$ cat src/rtl/pc_return_stack_pkg.sv
// rtl/pc_return_stack_pkg.sv - shared widths, reset PC and control-select encoding for fetch
package pc_return_stack_pkg;

    localparam int ADDR_W = 8;
    localparam int DEPTH  = 8;
    localparam int PTR_W  = 3;

    localparam logic [ADDR_W-1:0] RESET_PC  = 8'h00;
    localparam logic [ADDR_W-1:0] PC_STEP   = 8'h01;
    localparam logic [PTR_W-1:0]  PTR_ONE   = 3'd1;
    localparam logic [PTR_W:0]    CNT_ONE   = 4'd1;
    localparam logic [PTR_W:0]    CNT_FULL  = 4'd8;

    typedef enum logic [2:0] {
        SEL_SEQ      = 3'd0,
        SEL_REDIRECT = 3'd1,
        SEL_CALL     = 3'd2,
        SEL_RET      = 3'd3,
        SEL_ILLEGAL  = 3'd4
    } ctl_sel_e;

    // Only one-hot (or all-zero) control is legal; anything else is ILLEGAL.
    function automatic ctl_sel_e decode_sel(
        input logic redirect,
        input logic call,
        input logic ret
    );
        ctl_sel_e sel;
        case ({redirect, call, ret})
            3'b000:  sel = SEL_SEQ;
            3'b100:  sel = SEL_REDIRECT;
            3'b010:  sel = SEL_CALL;
            3'b001:  sel = SEL_RET;
            default: sel = SEL_ILLEGAL;
        endcase
        return sel;
    endfunction

endpackage

$ cat src/rtl/pc_return_stack_ras_lifo.sv
// rtl/pc_return_stack_ras_lifo.sv - return-address LIFO with wrapping sp and saturating count
module ras_lifo
    import pc_return_stack_pkg::*;
(
    input  logic              clk,
    input  logic              rst,
    input  logic              push,
    input  logic              pop,
    input  logic [ADDR_W-1:0] push_data,
    output logic [ADDR_W-1:0] top,
    output logic              full,
    output logic              empty
);

    logic [ADDR_W-1:0] mem [DEPTH];
    logic [PTR_W-1:0]  sp;
    logic [PTR_W:0]    count;
    logic              do_push;
    logic              do_pop;

    // count alone decides full/empty; sp is just a wrapping index.
    assign full    = (count == CNT_FULL);
    assign empty   = (count == '0);
    assign do_push = push && !full;
    assign do_pop  = pop && !empty && !push;
    assign top     = empty ? '0 : mem[sp - PTR_ONE];

    always_ff @(posedge clk or posedge rst) begin
        if (rst) begin
            sp    <= '0;
            count <= '0;
            for (int i = 0; i < DEPTH; i++) begin
                mem[i] <= '0;
            end
        end else if (do_push) begin
            mem[sp] <= push_data;
            sp      <= sp + PTR_ONE;
            count   <= count + CNT_ONE;
        end else if (do_pop) begin
            sp    <= sp - PTR_ONE;
            count <= count - CNT_ONE;
        end
    end

endmodule

$ cat src/rtl/pc_return_stack.sv
// rtl/pc_return_stack.sv - fetch PC register, redirect/call/ret priority decode, sticky errors
module pc_return_stack
    import pc_return_stack_pkg::*;
(
    input  logic              clk,
    input  logic              rst,
    input  logic              stall,
    input  logic              redirect,
    input  logic              call,
    input  logic              ret,
    input  logic [ADDR_W-1:0] target,
    input  logic [ADDR_W-1:0] link_addr,
    output logic [ADDR_W-1:0] pc,
    output logic [ADDR_W-1:0] ret_addr,
    output logic              ras_empty,
    output logic              ras_full,
    output logic              ovf_err,
    output logic              unf_err,
    output logic              ctl_err
);

    ctl_sel_e          sel;
    logic [ADDR_W-1:0] pc_next;
    logic              push;
    logic              pop;
    logic              set_ovf;
    logic              set_unf;
    logic              set_ctl;

    ras_lifo u_ras (
        .clk       (clk),
        .rst       (rst),
        .push      (push),
        .pop       (pop),
        .push_data (link_addr),
        .top       (ret_addr),
        .full      (ras_full),
        .empty     (ras_empty)
    );

    always_comb begin
        sel     = decode_sel(redirect, call, ret);
        pc_next = pc + PC_STEP;
        push    = 1'b0;
        pop     = 1'b0;
        set_ovf = 1'b0;
        set_unf = 1'b0;
        set_ctl = 1'b0;
        // A stalled cycle must not touch the stack, so gate the strobes here.
        if (!stall) begin
            case (sel)
                SEL_ILLEGAL: set_ctl = 1'b1;
                SEL_CALL: begin
                    pc_next = target;
                    push    = !ras_full;
                    set_ovf = ras_full;
                end
                SEL_RET: begin
                    pc_next = ras_empty ? RESET_PC : ret_addr;
                    pop     = !ras_empty;
                    set_unf = ras_empty;
                end
                SEL_REDIRECT: pc_next = target;
                default: ;
            endcase
        end
    end

    always_ff @(posedge clk or posedge rst) begin
        if (rst) begin
            pc      <= RESET_PC;
            ovf_err <= 1'b0;
            unf_err <= 1'b0;
            ctl_err <= 1'b0;
        end else if (!stall) begin
            pc      <= pc_next;
            ovf_err <= ovf_err | set_ovf;
            unf_err <= unf_err | set_unf;
            ctl_err <= ctl_err | set_ctl;
        end
    end

endmodule

$ cat config.mk
export PLATFORM = asap7
export DESIGN_NAME = pc_return_stack
export DESIGN_NICKNAME = d
export VERILOG_FILES = /design/src/rtl/pc_return_stack_pkg.sv /design/src/rtl/pc_return_stack_ras_lifo.sv /design/src/rtl/pc_return_stack.sv
export SDC_FILE = /design/constraint.sdc
export NUM_CORES = 1
export LEC_CHECK = 0
export ABC_AREA = 1
export BUFFER_PORTS_ARGS = -buffer_cell BUFx4_ASAP7_75t_R
export CAP_MARGIN = 20
export CELL_PAD_IN_SITES_DETAIL_PLACEMENT = 0
export CELL_PAD_IN_SITES_GLOBAL_PLACEMENT = 1
export CORE_MARGIN = 1
export CORE_UTILIZATION = 50
export CORNER = TC
export DETAILED_ROUTE_END_ITERATION = 10
export HOLD_SLACK_MARGIN = 5.0
export PLACE_DENSITY_LB_ADDON = 0.1
export REMOVE_ABC_BUFFERS = 1
export SYNTH_ARGS = -nofsm -noshare
export SYNTH_HDL_FRONTEND = slang
export SYNTH_SLANG_ARGS = --single-unit
$ cat constraint.sdc
# times in ps, capacitances in fF
create_clock -name clk -period 705 [get_ports clk]
set_input_delay 176.25 -clock clk [delete_from_list [all_inputs] [get_ports clk]]
set_output_delay 176.25 -clock clk [all_outputs]
set_load 3 [all_outputs]
After elaboration in Yosys (flattened, before gate mapping)
Index checks and enable logic that the tools add are counted.
{"block": "totals", "out_inout_bits": 21, "regBits": 82, "input_bits": 22, "wordCells": 70}
{"block": "op_classes", "add_sub_neg": 5, "n_eq_ne": 8, "magnitude_cmp": 3, "muxes": 24, "n_reduce_logical": 11, "n_bitwise": 5}
{"op": "64-bit bitwise mux", "count": 1}
{"op": "8-bit 2-to-1 mux", "count": 5}
{"op": "8-bit binary-select mux with 3-bit select", "count": 1}
{"op": "8-bit demux with 3-bit select", "count": 1}
{"op": "8-bit case mux with 2 select lines", "count": 1}
{"op": "3-bit case mux with 4 select lines", "count": 1}
{"op": "1-bit 2-to-1 mux", "count": 10}
{"op": "3-bit by 2-bit equality test with 1-bit output, second input constant", "count": 3}
{"op": "8-bit by 1-bit adder with 8-bit output, second input constant", "count": 1}
{"op": "4-bit greater-or-equal comparator, second input constant", "count": 2}
{"op": "4-bit 2-to-1 mux", "count": 2}
{"op": "3-bit NOT with 4-bit output", "count": 2}
{"op": "3-bit by 1-bit equality test with 1-bit output, second input constant", "count": 2}
{"op": "3-bit equality test, second input constant", "count": 2}
{"op": "3-bit 2-to-1 mux", "count": 2}
{"op": "4-bit by 1-bit adder with 4-bit output, second input constant", "count": 1}
{"op": "4-bit equality test, second input constant", "count": 1}
{"op": "1-bit logical AND", "count": 4}
{"op": "4-bit logical NOT", "count": 1}
{"op": "4-bit by 1-bit less-than comparator with 1-bit output, second input constant", "count": 1}
{"op": "4-bit by 1-bit subtractor with 4-bit output, second input constant", "count": 1}
{"op": "3-bit by 1-bit adder with 3-bit output, second input constant", "count": 1}
{"op": "1-bit logical NOT", "count": 3}
{"op": "3-bit logical NOT", "count": 1}
{"op": "4 further kinds", "count": 6}

Depth between registers and ports, before layout
{"block": "logic_depth", "word_depth": 9, "ltp_mapped": 10, "ltp_nobuf": 9}

By module
A second synthesis with hierarchy kept.
{"block": "hier_totals", "cells_unflattened": 537, "hier_area_um2": 72.477}
{"mod": "ras_lifo", "seq_area_each_um2": 26.915, "cells_per_inst": 412, "area_each_um2": 57.970, "n_inst": 1}
{"mod": "pc_return_stack", "seq_area_each_um2": 4.170, "cells_per_inst": 125, "area_each_um2": 14.507, "n_inst": 1}

Worst setup path after synthesis
Ideal clock, no wire load.
{"block": "synth_path", "path_type": "reg2out", "from": "register u_ras.sp[1]", "to": "output ret_addr[0]", "t_arrival_ps": 229.8, "stages_incl_launch_ff": 7, "path_buffers": 1, "required_ps": 528.8, "path_slack_ps": 299.0, "path_cell_list": "DFFASRHQNx1 > BUFx4f > NAND2x2 > XOR2x2 > INVx6 > OAI21x1 > AOI21x1"}
{"block": "synth_via", "elab_chain_len": 6}
{"element": "from (decl)", "line": "pc_return_stack_ras_lifo.sv:16", "text": "logic [PTR_W-1:0] sp;"}
{"element": "from (signal assigned)", "line": "pc_return_stack_ras_lifo.sv:37", "text": "sp <= sp + PTR_ONE;"}
{"element": "from (signal assigned)", "line": "pc_return_stack_ras_lifo.sv:40", "text": "sp <= sp - PTR_ONE;"}
{"element": "3-bit by 1-bit subtractor with 3-bit output", "line": "pc_return_stack_ras_lifo.sv:26", "text": "assign top = empty ? '0 : mem[sp - PTR_ONE];"}
{"element": "3-bit NOT with 4-bit output (not written as such)", "line": "pc_return_stack_ras_lifo.sv:26"}
{"element": "8-bit binary-select mux with 3-bit select", "line": "pc_return_stack_ras_lifo.sv:26"}
{"element": "8-bit 2-to-1 mux (not written as such) (2 in series)", "line": "pc_return_stack_ras_lifo.sv:26"}
{"element": "8-bit 2-to-1 mux", "line": "pc_return_stack_ras_lifo.sv:26"}
{"element": "to (decl)", "line": "pc_return_stack.sv:14", "text": "output logic [ADDR_W-1:0] ret_addr,"}
Every way passes these cells. The select of a mux whose other input is x is not followed.

Final worst setup path
{"block": "layout_path", "from": "register u_ras.sp[1]", "to": "output ret_addr[3]"}
The elaborated chain is that of the path after synthesis.

==> impl_metrics.toml <==
[setup_path]
crit_slowest_cell = "DFFASRHQNx1"
timing.critical_path.cells = "NAND2x2 -> XOR2x2 -> INVx6 -> OAI21x1 -> AOI21x1 -> BUFx4"
worst-path-buf-inv = 2
critPathTopFamily = "flip-flops"
start_kind = "flip-flop"
critical_path_class = "reg2out"
required_ps = 529
cp.arrival_ps = 414
end_kind = "output pin"
crit_path_max_incr_delay_ps = 90
path_max_fanout = 18

[pwr]
p_per_area_nw_per_um2 = 10300
ir_drop_mv = 3.28
power.total_mw = 0.787
leakagePower_nw = 47.0

[synth]
netlist_area_sq_um = 67.8
synth.distinct_cells = 28
syn_inst = 448
yosysSeqAreaShare_pct = 45.9
synth-warning-count = 1
synth.avg_cell_area_sq_um = 0.151
ys_ff_latch = 82

[worst_hold_path]
hp-class = "reg2reg"

[die]
io_pins = 43
die_area_sq_um = 186
die_h_um = 13.6
coreArea_sq_um = 132
rows = 42
start_util_pct = 51.5
die_w_um = 13.6

[clocking]
htreeDepth = 3
cts_setup_buffers = 0
numCtsBuffers = 9
clk_pin_slew_ps = 23
clock_path_buffers = 2
cts_sinks = 82
cts_tree = "done"
cts-resized-gates = 0
worstSkewPairLatency_ps = 64
cts-root-buf = "BUFx4"
hold_buffers = 0

[routing]
post-route-drc-count = 0
drt_wl_total_um = 1330
drt-pass1-iter-count = 3
ant_nets = 0
dr_total_vias = 4539
post_drt_wl_per_cell_um = 2.07
via_per_inst = 7.08
drtIter0Drc = 81

[sta]
fin_tns_setup_ps = 0
tightest_slew_ps = 217
setup_violations = 0
fmax_mhz = 1690
slew_headroom_pct = 32.1
slew_violations = 0
hold_violations = 0
skew_ps = 4.09
timing.final.crit_share_pct = 83.7
layout_min_cycle_time_ps = 590
rsz0062_at_grt = "no"

[flow_run]
cap_violations = 0

[grt]
grt_util_m3_pct = 17.5
grt_most_used_layer = "M2"
grt_max_degree = 45
use_m4_pct = 1.92
grt_pass1_wl_um = 2150
grt-ovfl-total = 0
grt_pass1_vias = 4058
grtUsagem2_pct = 23.4
track_usage_pct = 9.33

[placed_design]
gp_congestion = 0.546
dp_hpwl_um = 882
dp_cells = 628
port_buffers = 42

[final_layout]
layout_common_cells = "82 x DFFASRHQNx1, 82 x TIEHIx1, 75 x NOR2x1"
final_cells = 641
area_delta_synth_final_pct = 12.5
diodes = 0
final_layout_size_suffix_gt1_share_pct = 15.4
final_nets = 577

[run_status]
outcome = "completed"
## cells in the mapped netlist
cell type    instances  share of area (%)
BUFx3                7               0.90
AND4x1               1               0.15
INVx1               32                2.1
MAJx2                2               0.39
BUFx2                5               0.54
AO21x1              74                9.6
OAI21x1             22                3.8
NOR2x1              75                9.7
NOR3x1               3               0.71
OAI22x1             32                6.9
AND3x1              11                1.4
NAND2x1             25                3.2
INVx6                1               0.17
NAND2x2              1               0.22
DFFASRHQNx1         82                 46
NAND3x1              5                1.2
INVx2                2               0.17
BUFx6f              15                3.2
AOI22x1              1               0.22
OR3x1                2               0.26
BUFx4f               1               0.17
AOI221x1             4                1.2
TIEHIx1              1              0.065
NOR2x2               2               0.43
OA21x2               1               0.15
XOR2x2              11                2.6
AND2x2               9                1.2
AOI21x1             21                3.6
## sequential cells by signal, summed over array words and instances, names as in the netlist
name         cells
ovf_err          1
u_ras.mem       64
pc               8
ctl_err          1
u_ras.count      4
u_ras.sp         3
unf_err          1
## metal layers
layer | routed length [um] | up-vias
M1 | - | 1633
M2 | 550 | 2621
M3 | 623 | 255
M4 | 121 | 30
M5 | 34 | 0
M6 | 0 | 0
M7 | 0 | -
## cells by family (layout without fill, tap and decap cells)
logic type | after synthesis | in the layout | synth area share [%]
AOI/OAI and AO/OA | 155 | 155 | 25.4
xor gates and xnor gates | 11 | 11 | 2.60
adders and majority gates | 2 | 2 | 0.387
buffers and inverters | 63 | 91 | 7.25
DFF | 82 | 82 | 45.9
other | 1 | 82 | 0.0645
and+or+nand+nor | 134 | 134 | 18.4
## cell type report
cell class | count | area [sq um]
fillers | 717 | 55.4
multi-input cells | 302 | 31.7
flip-flops and latches | 82 | 31.1
repair buffers | 43 | 4.37
tie cells | 82 | 3.59
well taps | 84 | 2.45
inverters | 35 | 1.65
clock buffers | 13 | 1.34
## worst reg2reg max path, stage by stage, from the launching register on
cell and delay, ps:
DFFASRHQNx1 89, INVx1 20, NAND2x1 97, INVx1 33, AND3x1 79, NOR2x1 28
AO21x1 21
## through the flow
stage                     utilization [%]  hold slack [ps]  instance area (sq um)  setup slack, ps
after floorplan                         -             69.4                   68.0              255
final                                57.9             67.4                   76.2              115
after global placement               56.9             67.8                   74.9              193
after CTS                            57.9             68.0                   76.2              116
after global routing                 57.9             71.2                   76.2             97.3
after detailed placement             56.9             68.5                   74.9              190
## power by group
part	total, mW	switching, mW	internal, mW
sequential	0.298	0.0659	0.232
clock	0.0757	0.0426	0.0331
combinational	0.413	0.223	0.190
## worst paths after layout
path / start / end / slack [ps] / cells after the start
max: u_ras.sp[1] / ret_addr[3] / 115 / 6
min: unf_err / unf_err / 67 / 2
max reg2reg: u_ras.sp[1] / u_ras.mem[8] / 321 / 6
min reg2reg: unf_err / unf_err / 67 / 2
max in group asynchronous: rst / u_ras.mem[39] / 411 / 3
min in group asynchronous: rst / pc[2] / 155 / 2
(Power assumes the default switching activity.)
